**src/rtl/bus_cpu_core_p_if.sv**
```systemverilog
// Request/response bus between the CPU core (master) and a memory or peripheral slave.
// The master holds a request stable until the slave answers with SLAVE_READY.
interface bus_cpu_core_p_if #(
    parameter int DATA_W = 32,
    parameter int ADDR_W = 32
);
    logic [ADDR_W-1:0] ADDR_BUS;
    logic [DATA_W-1:0] DATA_WBUS;
    logic [DATA_W-1:0] DATA_RBUS;
    logic              BUS_VALID;
    logic              BUS_WE;
    logic              SLAVE_READY;

    modport master (
        output ADDR_BUS, DATA_WBUS, BUS_VALID, BUS_WE,
        input  DATA_RBUS, SLAVE_READY
    );

    modport slave (
        input  ADDR_BUS, DATA_WBUS, BUS_VALID, BUS_WE,
        output DATA_RBUS, SLAVE_READY
    );
endinterface

```
**src/rtl/bus_cpu_core_p.sv**
```systemverilog
// Single-bus CPU core: register file, adder in/out pair, address register, PC and IR,
// sequenced by a fetch/execute FSM over a valid/ready bus with wait states.
module bus_cpu_core_p #(
    parameter int              DATA_W   = 32,
    parameter int              ADDR_W   = 32,
    parameter int              NREG     = 16,
    parameter logic [ADDR_W-1:0] RESET_PC = '0
) (
    input  logic              clk,
    input  logic              rst,
    input  logic              RUN,
    bus_cpu_core_p_if.master  bus,
    output logic              HALTED,
    input  logic [3:0]        DBG_SEL,
    output logic [DATA_W-1:0] DBG_DATA
);
    typedef enum logic [3:0] {
        S_IDLE, S_FETCH, S_DECODE, S_EXE_NOP, S_EXE_MOV, S_EXE_LDI, S_EXE_JMP, S_EXE_JZ,
        S_ALU_A, S_ALU_B, S_ALU_WB, S_MEM_ADDR, S_MEM_RD, S_MEM_WR, S_DONE, S_HALT
    } state_t;

    localparam logic [3:0] OP_MOV  = 4'd1;
    localparam logic [3:0] OP_LDI  = 4'd2;
    localparam logic [3:0] OP_ADD  = 4'd3;
    localparam logic [3:0] OP_SUB  = 4'd4;
    localparam logic [3:0] OP_LD   = 4'd5;
    localparam logic [3:0] OP_ST   = 4'd6;
    localparam logic [3:0] OP_JMP  = 4'd7;
    localparam logic [3:0] OP_JZ   = 4'd8;
    localparam logic [3:0] OP_HALT = 4'd9;

    state_t            state_q, state_d;
    logic [DATA_W-1:0] regs_q [16];
    logic [ADDR_W-1:0] pc_q, pc_d, addr_q, addr_d;
    logic [31:0]       ir_q, ir_d;
    logic              z_q, z_d;
    logic [DATA_W-1:0] ain_q, ain_d, aout_q, aout_d, wbus_q, wbus_d;
    logic              valid_q, valid_d, we_q, we_d, halted_q, halted_d;

    logic              reg_we_s;
    logic [3:0]        reg_wsel_s;
    logic [DATA_W-1:0] int_bus_s;
    logic [3:0]        op_s, rd_s, rs_s;
    logic [DATA_W-1:0] rd_val_s, rs_val_s, imm_d_s;
    logic [ADDR_W-1:0] imm_a_s;
    logic              unused_ir_s;

    assign op_s        = ir_q[31:28];
    assign rd_s        = ir_q[27:24];
    assign rs_s        = ir_q[23:20];
    assign imm_d_s     = DATA_W'(ir_q[15:0]);
    assign imm_a_s     = ADDR_W'(ir_q[15:0]);
    assign unused_ir_s = ^ir_q[19:16];
    // Slots at or above NREG are never written, so they always read back as zero.
    assign rd_val_s    = regs_q[rd_s];
    assign rs_val_s    = regs_q[rs_s];
    assign reg_wsel_s  = rd_s;
    assign DBG_DATA    = regs_q[DBG_SEL];

    assign bus.ADDR_BUS  = addr_q;
    assign bus.DATA_WBUS = wbus_q;
    assign bus.BUS_VALID = valid_q;
    assign bus.BUS_WE    = we_q;
    assign HALTED        = halted_q;

    // Register file update from the internal data bus.
    always_ff @(posedge clk or posedge rst) begin
        if (rst) begin
            for (int i = 0; i < 16; i++) regs_q[i] <= '0;
        end else begin
            for (int i = 0; i < NREG && i < 16; i++) begin
                if (reg_we_s && reg_wsel_s == 4'(i)) regs_q[i] <= int_bus_s;
            end
        end
    end

    // State, datapath and bus output registers.
    always_ff @(posedge clk or posedge rst) begin
        if (rst) begin
            state_q  <= S_IDLE;
            pc_q     <= RESET_PC;
            ir_q     <= 32'h0000_0000;
            z_q      <= 1'b0;
            ain_q    <= '0;
            aout_q   <= '0;
            addr_q   <= '0;
            wbus_q   <= '0;
            valid_q  <= 1'b0;
            we_q     <= 1'b0;
            halted_q <= 1'b0;
        end else begin
            state_q  <= state_d;
            pc_q     <= pc_d;
            ir_q     <= ir_d;
            z_q      <= z_d;
            ain_q    <= ain_d;
            aout_q   <= aout_d;
            addr_q   <= addr_d;
            wbus_q   <= wbus_d;
            valid_q  <= valid_d;
            we_q     <= we_d;
            halted_q <= halted_d;
        end
    end

    // Next-state and datapath control; bus requests are launched one cycle ahead so outputs stay registered.
    always_comb begin
        state_d   = state_q;
        pc_d      = pc_q;
        ir_d      = ir_q;
        z_d       = z_q;
        ain_d     = ain_q;
        aout_d    = aout_q;
        addr_d    = addr_q;
        wbus_d    = wbus_q;
        valid_d   = valid_q;
        we_d      = we_q;
        halted_d  = halted_q;
        reg_we_s  = 1'b0;
        int_bus_s = '0;
        case (state_q)
            S_IDLE, S_DONE: begin
                if (RUN) begin
                    state_d = S_FETCH;
                    addr_d  = pc_q;
                    valid_d = 1'b1;
                    we_d    = 1'b0;
                end else begin
                    state_d = S_IDLE;
                end
            end
            S_FETCH: begin
                if (bus.SLAVE_READY) begin
                    ir_d    = 32'(bus.DATA_RBUS);
                    pc_d    = pc_q + ADDR_W'(1);
                    valid_d = 1'b0;
                    state_d = S_DECODE;
                end else begin
                    state_d = S_FETCH;
                end
            end
            S_DECODE: begin
                case (op_s)
                    OP_MOV:         state_d = S_EXE_MOV;
                    OP_LDI:         state_d = S_EXE_LDI;
                    OP_ADD, OP_SUB: state_d = S_ALU_A;
                    OP_LD, OP_ST:   state_d = S_MEM_ADDR;
                    OP_JMP:         state_d = S_EXE_JMP;
                    OP_JZ:          state_d = S_EXE_JZ;
                    OP_HALT: begin
                        state_d  = S_HALT;
                        halted_d = 1'b1;
                    end
                    default:        state_d = S_EXE_NOP;
                endcase
            end
            S_EXE_NOP: state_d = S_DONE;
            S_EXE_MOV: begin
                int_bus_s = rs_val_s;
                reg_we_s  = 1'b1;
                state_d   = S_DONE;
            end
            S_EXE_LDI: begin
                int_bus_s = imm_d_s;
                reg_we_s  = 1'b1;
                state_d   = S_DONE;
            end
            S_EXE_JMP: begin
                pc_d    = imm_a_s;
                state_d = S_DONE;
            end
            S_EXE_JZ: begin
                if (rs_val_s == '0) begin
                    pc_d = imm_a_s;
                end else begin
                    pc_d = pc_q;
                end
                state_d = S_DONE;
            end
            S_ALU_A: begin
                ain_d   = rd_val_s;
                state_d = S_ALU_B;
            end
            S_ALU_B: begin
                if (op_s == OP_SUB) begin
                    aout_d = ain_q - rs_val_s;
                end else begin
                    aout_d = ain_q + rs_val_s;
                end
                state_d = S_ALU_WB;
            end
            S_ALU_WB: begin
                int_bus_s = aout_q;
                reg_we_s  = 1'b1;
                z_d       = (aout_q == '0);
                state_d   = S_DONE;
            end
            S_MEM_ADDR: begin
                valid_d = 1'b1;
                if (op_s == OP_ST) begin
                    addr_d  = ADDR_W'(rd_val_s);
                    wbus_d  = rs_val_s;
                    we_d    = 1'b1;
                    state_d = S_MEM_WR;
                end else begin
                    addr_d  = ADDR_W'(rs_val_s);
                    we_d    = 1'b0;
                    state_d = S_MEM_RD;
                end
            end
            S_MEM_RD: begin
                if (bus.SLAVE_READY) begin
                    int_bus_s = bus.DATA_RBUS;
                    reg_we_s  = 1'b1;
                    valid_d   = 1'b0;
                    state_d   = S_DONE;
                end else begin
                    state_d = S_MEM_RD;
                end
            end
            S_MEM_WR: begin
                if (bus.SLAVE_READY) begin
                    valid_d = 1'b0;
                    we_d    = 1'b0;
                    state_d = S_DONE;
                end else begin
                    state_d = S_MEM_WR;
                end
            end
            S_HALT: begin
                halted_d = 1'b1;
                state_d  = S_HALT;
            end
            default: state_d = S_IDLE;
        endcase
    end
endmodule

```
**src/flat_wrapper.sv**
```systemverilog
// flat-port wrapper written by rule: the top's interface ports become plain ports
module bus_cpu_core_p_flat 
#(
    parameter int              DATA_W   = 32,
    parameter int              ADDR_W   = 32,
    parameter int              NREG     = 16,
    parameter logic [ADDR_W-1:0] RESET_PC = '0
)
  (clk, rst, RUN, HALTED, DBG_SEL, DBG_DATA, bus_ADDR_BUS, bus_DATA_WBUS, bus_BUS_VALID, bus_BUS_WE, bus_DATA_RBUS, bus_SLAVE_READY);
  bus_cpu_core_p_if #(.DATA_W(DATA_W), .ADDR_W(ADDR_W)) bus_i ();
  input  logic clk;
  input  logic rst;
  input  logic RUN;
  output logic HALTED;
  input  logic [3:0] DBG_SEL;
  output logic [DATA_W-1:0] DBG_DATA;
  output wire logic [$bits(bus_i.ADDR_BUS)-1:0] bus_ADDR_BUS;
  output wire logic [$bits(bus_i.DATA_WBUS)-1:0] bus_DATA_WBUS;
  output wire logic [$bits(bus_i.BUS_VALID)-1:0] bus_BUS_VALID;
  output wire logic [$bits(bus_i.BUS_WE)-1:0] bus_BUS_WE;
  input wire logic [$bits(bus_i.DATA_RBUS)-1:0] bus_DATA_RBUS;
  input wire logic [$bits(bus_i.SLAVE_READY)-1:0] bus_SLAVE_READY;
  assign bus_ADDR_BUS = bus_i.ADDR_BUS;
  assign bus_DATA_WBUS = bus_i.DATA_WBUS;
  assign bus_BUS_VALID = bus_i.BUS_VALID;
  assign bus_BUS_WE = bus_i.BUS_WE;
  assign bus_i.DATA_RBUS = bus_DATA_RBUS;
  assign bus_i.SLAVE_READY = bus_SLAVE_READY;
  bus_cpu_core_p #(.DATA_W(DATA_W), .ADDR_W(ADDR_W), .NREG(NREG), .RESET_PC(RESET_PC)) u_core (.clk(clk), .rst(rst), .RUN(RUN), .bus(bus_i), .HALTED(HALTED), .DBG_SEL(DBG_SEL), .DBG_DATA(DBG_DATA));
endmodule
```
**config.mk**
```make
export PLATFORM = asap7
export DESIGN_NAME = bus_cpu_core_p_flat
export DESIGN_NICKNAME = d
export VERILOG_FILES = /design/src/rtl/bus_cpu_core_p_if.sv /design/src/rtl/bus_cpu_core_p.sv /design/src/flat_wrapper.sv
export SDC_FILE = /design/constraint.sdc
export NUM_CORES = 2
export LEC_CHECK = 0
export BUFFER_PORTS_ARGS = -buffer_cell BUFx2_ASAP7_75t_R
export CAP_MARGIN = 20
export CORE_MARGIN = 2.5
export CORE_UTILIZATION = 40
export CORNER = BC
export DETAILED_ROUTE_END_ITERATION = 16
export PLACE_DENSITY = 0.65
export SLEW_MARGIN = 40
export SYNTH_ARGS = -nofsm -noshare
export SYNTH_HDL_FRONTEND = slang
export SYNTH_SLANG_ARGS = --single-unit
```
**constraint.sdc**
```tcl
# times in ps, capacitances in fF
create_clock -name clk -period 2000 [get_ports clk]
set_input_delay 100 -clock clk [delete_from_list [all_inputs] [get_ports clk]]
set_output_delay 100 -clock clk [all_outputs]
set_load 0.5 [all_outputs]
```
Word-level counts from Yosys, hierarchy flattened. Cells that the tools add are included.

Bits in registers: 711. Latch bits: 0. Memory bits (writable): 0. Memory bits (read-only): 0. Input port bits: 40. Output and inout port bits: 99. Word-level logic and storage cells: 152. Memories kept: 0.

Add/sub/neg operators: 3. Multipliers: 0. Divide/modulo/power cells: 0. Order comparisons: 3. Equal/unequal tests: 45. Shift operators: 0. Muxes and demuxes: 35. Bitwise logic cells: 3. Reductions and logical operators: 37.

Operators by type and width (number): $bmux 32 s4 (3); $mux 32 (12); $pmux 32 s4 (1); $pmux 32 s3 (1); $eq 4x4->1 const B (18); $pmux 32 s2 (1); $eq 4x3->1 const B (12); $pmux 4 s10 (1); $add 32x1->32 const B (1); $add 32x32->32 (1); $logic_not 32->1 (1); $sub 32x32->32 (1); $pmux 4 s7 (1); $eq 4x2->1 const B (6); $logic_and 1x1->1 (16); $ge 5x5->1 const B (3); $not 4->5 (3); $eq 4x1->1 const B (3); $reduce_and 3->1 (3); $reduce_bool 3->1 (3); $logic_not 4->1 (2); $mux 1 (8); $reduce_and 2->1 (4); $mux 2 (3); other kinds (8) (18).

Depth between registers and ports, before layout.
Depth after elaboration: 7. Depth in mapped cells: 23. Depth with buffers taken out: 19.

Worst setup path after synthesis. No wires, ideal clock.

Path type: flip-flop to flip-flop. From: reg u_core.ir_q[21]. To: reg u_core.aout_q[28]. Library setup time: 5.9 ps. Arrival: 504.0 ps. Data required time: 1994.1 ps. Setup slack: 1490.1 ps. Stages on the path, launching flop included: 21. Buffers on the path: 3. Clock period less this slack: 509.9 ps. Cell sequence: DFFASRHQNx1 -> BUFx3 -> BUFx3 -> BUFx2 -> OR3x1 -> AO33x2 -> OR3x1 -> AND2x2 -> FAx1 -> NAND2x1 -> OR3x1 -> AO22x1 -> AND3x1 -> AO31x2 -> OA211x2 -> OR4x1 -> AO21x1 -> AND3x1 -> OA31x2 -> OR4x1 -> OA211x2.

Word-level cells in the longest chain between the ends: 6.

RTL lines: start: declaration (RTL line bus_cpu_core_p.sv:35) `logic [31:0] ir_q, ir_d;`; start signal: assignment (RTL line bus_cpu_core_p.sv:94) `ir_q <= ir_d;`; $not 4->5 (not written as such) (*) (RTL line bus_cpu_core_p.sv:56) `assign rs_val_s = regs_q[rs_s];`; $bmux 32 s4 (*) (RTL line bus_cpu_core_p.sv:56); $mux 32 (not written as such) (*) (2 in a row) (RTL line bus_cpu_core_p.sv:56); $add 32x32->32 / $sub 32x32->32 (equally long branches) (RTL line bus_cpu_core_p.sv:188, bus_cpu_core_p.sv:186); $mux 32 (*) (RTL line bus_cpu_core_p.sv:185) `if (op_s == OP_SUB) begin`; end signal: assignment (RTL line bus_cpu_core_p.sv:97) `aout_q <= aout_d;`; end: declaration (RTL line bus_cpu_core_p.sv:37) `logic [DATA_W-1:0] ain_q, ain_d, aout_q, aout_d, wbus_q, wbus_d;`.

Mark *: on every way between the ends. The rest lies on a longest branch, timed or not. The select of a mux whose other input is x is not followed. A chain may end at the register's enable or synchronous reset.

Worst setup path in the final report.
From: reg u_core.ir_q[20]. To: reg u_core.pc_q[30].

Word-level cells in the longest chain between the ends: 7.

RTL lines: $not 4->5 (not written as such) (RTL line bus_cpu_core_p.sv:56); $bmux 32 s4 (RTL line bus_cpu_core_p.sv:56); $mux 32 (not written as such) (2 in a row) (RTL line bus_cpu_core_p.sv:56); $logic_not 32->1 (RTL line bus_cpu_core_p.sv:173) `if (rs_val_s == '0) begin`; $ne 2x1->1 (no line); $reduce_and 3->1 (no line); end signal: assignment (RTL line bus_cpu_core_p.sv:93) `pc_q <= pc_d;`; end: declaration (RTL line bus_cpu_core_p.sv:34) `logic [ADDR_W-1:0] pc_q, pc_d, addr_q, addr_d;`.

Every way passes these cells. The select of a mux whose other input is x is not followed.

==> metrics.txt <==
# TYPE chip_impl_metric gauge
chip_impl_metric{name="mapped_avg_cell_area",unit="µm²"} 0.125
chip_impl_metric{name="fp-row-count",unit=""} 162
chip_impl_metric{name="detail_route.wirelength.m2",unit="µm"} 8460
chip_impl_metric{name="floorplan.die_area",unit="mm²"} 0.00241
chip_impl_info{name="cts-root-buf",value="BUFx16f"} 1
chip_impl_info{name="worst_setup_path_end_kind",value="flop"} 1
chip_impl_metric{name="grt_max_degree",unit=""} 127
chip_impl_metric{name="clk_transition_reported_paths",unit="ps"} 16
chip_impl_metric{name="core_area",unit="mm²"} 0.00193
chip_impl_metric{name="dp.final_hpwl",unit="µm"} 16300
chip_impl_metric{name="drc_errors",unit=""} 0
chip_impl_metric{name="firstDrtPassIters",unit=""} 6
chip_impl_metric{name="synth_area",unit="µm²"} 779
chip_impl_info{name="grt_setup_unrepaired",value="false"} 1
chip_impl_metric{name="drt_iter0_drc",unit=""} 1931
chip_impl_metric{name="htree_num_levels",unit=""} 2
chip_impl_metric{name="cts.repair.resized",unit=""} 0
chip_impl_metric{name="cts_sinks",unit=""} 707
chip_impl_metric{name="asyncSetResetFlopFracSynth",unit="%"} 100
chip_impl_metric{name="finalHoldWorstSlack",unit="ps"} 39.1
chip_impl_metric{name="m4_length",unit="µm"} 4520
chip_impl_info{name="tritoncts_clock_tree",value="built"} 1
chip_impl_metric{name="grt_remaining_overflow",unit=""} 0
chip_impl_metric{name="clkLatencyLatePin",unit="ps"} 77
chip_impl_metric{name="die_w",unit="µm"} 49.1
chip_impl_metric{name="sequential_fraction_of_the_synthesis_area",unit="%"} 34.4
chip_impl_metric{name="gpl.final_weighted_congestion",unit=""} 0.611
chip_impl_metric{name="initial_utilization",unit="%"} 40.4
chip_impl_metric{name="max_slew_margin",unit="%"} 33.6
chip_impl_metric{name="max_capacitance_violation_count",unit=""} 0
chip_impl_metric{name="die_y",unit="µm"} 49.1
chip_impl_metric{name="yosys_warnings",unit=""} 1
chip_impl_metric{name="power.total",unit="mW"} 4.94
chip_impl_metric{name="synth_top_area_share",unit="%"} 34.4
chip_impl_metric{name="per_cell_via_count_in_the_routed_design",unit=""} 9.28
chip_impl_metric{name="cts_made_buffers",unit=""} 40
chip_impl_metric{name="power_density",unit="mW/mm²"} 5920
chip_impl_metric{name="power.static_leakage",unit="nW"} 469
chip_impl_metric{name="setup_tns",unit="ps"} 0
chip_impl_metric{name="ioPinCount",unit=""} 139
chip_impl_metric{name="synth_cells",unit=""} 6221
chip_impl_metric{name="layout_min_cycle_time",unit="ps"} 787
chip_impl_metric{name="detailed_routed_wire_length_on_m3",unit="µm"} 12400
chip_impl_metric{name="synth_cell_types",unit=""} 49
chip_impl_metric{name="antenna_cells_inserted",unit=""} 0
chip_impl_metric{name="wirelength",unit="µm"} 25800
chip_impl_metric{name="worst_clock_skew",unit="ps"} 10.7
chip_impl_info{name="ys_dominant_reg_cell",value="DFFASRHQNx1"} 1
chip_impl_metric{name="num_vias",unit=""} 65700
chip_impl_metric{name="multi_input_comb_area",unit="µm²"} 445
chip_impl_info{name="synthDominantAreaCellType",value="DFFASRHQNx1"} 1
chip_impl_metric{name="cts.repair_timing.setup_buffer_count",unit=""} 0
chip_impl_info{name="path_class",value="reg -> reg"} 1
chip_impl_metric{name="post-place-cells",unit=""} 6984
chip_impl_info{name="post_synth_most_frequent_cells",value="AO21x1, NAND2x1, OA21x2, DFFASRHQNx1, OA211x2"} 1
chip_impl_metric{name="area.growth.synth_to_final",unit="%"} 7.10
chip_impl_metric{name="grt_util_all_layers",unit="%"} 12.2
chip_impl_info{name="crit_path_cell_trace",value="BUFx6f > BUFx6f > BUFx16f > OA211x2 > OA33x2 > NAND2x1 > AND5x1 > AND4x1 > AND5x1 > AOI211x1 > AO21x1 > OR4x1 > OR4x1 > OR3x1 > OR2x2 > XOR2x2 > AND2x4"} 1
chip_impl_metric{name="arrival",unit="ps"} 846
chip_impl_info{name="worst_hold_path_type",value="reg -> reg"} 1
chip_impl_metric{name="slew_viol_final",unit=""} 0
chip_impl_metric{name="clk_path_buf_depth",unit=""} 3
chip_impl_metric{name="peakVddDrop",unit="mV"} 2.05
chip_impl_info{name="run_status",value="complete, no violations"} 1
chip_impl_info{name="synth_most_common_cell",value="AO21x1"} 1
chip_impl_metric{name="finalCoreUtilization",unit="%"} 43.3
chip_impl_info{name="yosys-top-cells-area",value="DFFASRHQNx1, AO21x1, OA21x2"} 1
chip_impl_metric{name="first_pass_grt_wire_length",unit="µm"} 36000
chip_impl_metric{name="worst-path-max-fanout",unit=""} 66
chip_impl_metric{name="fillCellCount",unit=""} 9421
chip_impl_metric{name="endpoints_failing_setup",unit=""} 0
chip_impl_metric{name="stdcell_count",unit=""} 7081
chip_impl_metric{name="grt_pass1_vias",unit=""} 53900
chip_impl_metric{name="routedWlPerCell",unit="µm"} 3.64
chip_impl_metric{name="seqCellArea",unit="µm²"} 268
chip_impl_metric{name="fmax",unit="MHz"} 1270
chip_impl_metric{name="ant_nets",unit=""} 0
chip_impl_metric{name="final.period_utilization",unit="%"} 39.3
chip_impl_metric{name="port_buffers",unit=""} 138
chip_impl_metric{name="cts_hold_repair.buffers",unit=""} 0
chip_impl_metric{name="synth_seq_cells",unit=""} 707
chip_impl_metric{name="hold_viol",unit=""} 0
chip_impl_metric{name="tightestPinTransition",unit="ps"} 212
chip_impl_metric{name="cp_data_required_time",unit="ps"} 2059
chip_impl_metric{name="finish.net_count",unit=""} 6685
chip_impl_info{name="critical-path-slowest-cell",value="OA211x2"} 1
chip_impl_info{name="setup.worst_path.start_class",value="flop"} 1
chip_impl_metric{name="crit_path_max_incr_delay",unit="ps"} 65
chip_impl_metric{name="fraction_of_final_layout_cells_with_drive_strength_greater_than_1",unit="%"} 32.4
## worst max-delay path: cells and delay by family (launching register included)
kind | cells | cell delay, ps
DFF | 1 | 61
xor gates and xnor gates | 1 | 25
and+or+nand+nor | 9 | 321
buffers and inverters | 3 | 83
AOI/OAI and AO/OA | 4 | 188
## layout make-up
cell class	instances	area share, %
timing repair buffer	267	4.01
clock inverter	20	0.323
inverter	500	2.65
tap	406	1.42
multi-input combinational	4421	53.4
clock buffer	53	2.35
sequential	707	32.1
tie	707	3.71
## sequential cells by signal, summed over array words and instances (netlist names), 4 cells and up
signal	flops
u_core.state_q	4
u_core.bus.ADDR_BUS	32
u_core.ir_q	28
u_core.bus.DATA_WBUS	32
u_core.ain_q	32
u_core.pc_q	32
u_core.regs_q	512
u_core.aout_q	32
## placed cells by master, fill, tap and decap left out, types with 24 or more instances in the layout
cell type	instances
AND4x1	26
TIEHIx1	707
BUFx3	53
AOI21x1	24
BUFx6f	28
OA211x2	606
BUFx24	37
OR4x1	53
XOR2x2	30
NAND2x1	852
OR2x2	56
NOR2x1	126
XNOR2x2	59
OA21x2	779
OAI21x1	38
BUFx2	138
INVx1	491
OR3x1	238
AO21x1	911
AO221x1	61
AO22x1	54
AND3x1	107
DFFASRHQNx1	707
AND2x2	196
BUFx16f	42
## kinds of logic (layout without fill, tap and decap cells)
family	Yosys count	in the layout	share of synthesized area, %
AO/OA/AOI/OAI	2586	2586	35.0
AND/OR/NAND/NOR	1728	1728	19.9
buffers and inverters	1092	840	8.49
flip-flops	707	707	34.4
XOR/XNOR	92	92	1.90
adder cells (fa/ha/maj)	15	15	0.262
other	1	707	0.00562
## where the power goes
group          total, mW  leakage (nW)  internal [mW]  switching (mW)
Combinational       3.31           365           1.64            1.67
Sequential          1.12          82.4          0.864           0.253
Clock              0.514          21.6          0.300           0.214
Total               4.94           469           2.81            2.13
## final timing paths
kind | startpoint | end | slack [ps] | cells past startpoint
min in group asynchronous | rst | u_core.ir_q[6]$_DFFE_PP0P_ | 50 | 2
worst min register to register | u_core.bus.BUS_VALID$_DFFE_PP0P_ | u_core.bus.BUS_VALID$_DFFE_PP0P_ | 39 | 1
worst max-delay path | u_core.ir_q[20]$_DFFE_PP0P_ | u_core.pc_q[30]$_DFFE_PP0P_ | 1213 | 17
worst max register to register | u_core.ir_q[20]$_DFFE_PP0P_ | u_core.pc_q[30]$_DFFE_PP0P_ | 1213 | 17
max in group asynchronous | rst | u_core.regs_q[247]$_DFFE_PP0P_ | 1674 | 7
worst min-delay path | u_core.bus.BUS_VALID$_DFFE_PP0P_ | u_core.bus.BUS_VALID$_DFFE_PP0P_ | 39 | 1
## routing by layer
layer	global-route usage, %	share of wire [%]	vias to the layer above
M7	0	0	-
M6	0.0151	0.035	0
M5	1.29	1.6	16
M4	4.78	18	407
M3	24.7	48	6281
M2	28.4	33	37100
M1	-	-	21900
## through the flow
step	worst slack, ps	area [µm²]
3_3_place_gp	1108	796
4_1_cts	1256	827
6_report	1213	834
5_1_grt	1205	834
3_5_place_dp	1264	804
2_1_floorplan	535	809
(Power assumes the default switching activity.)
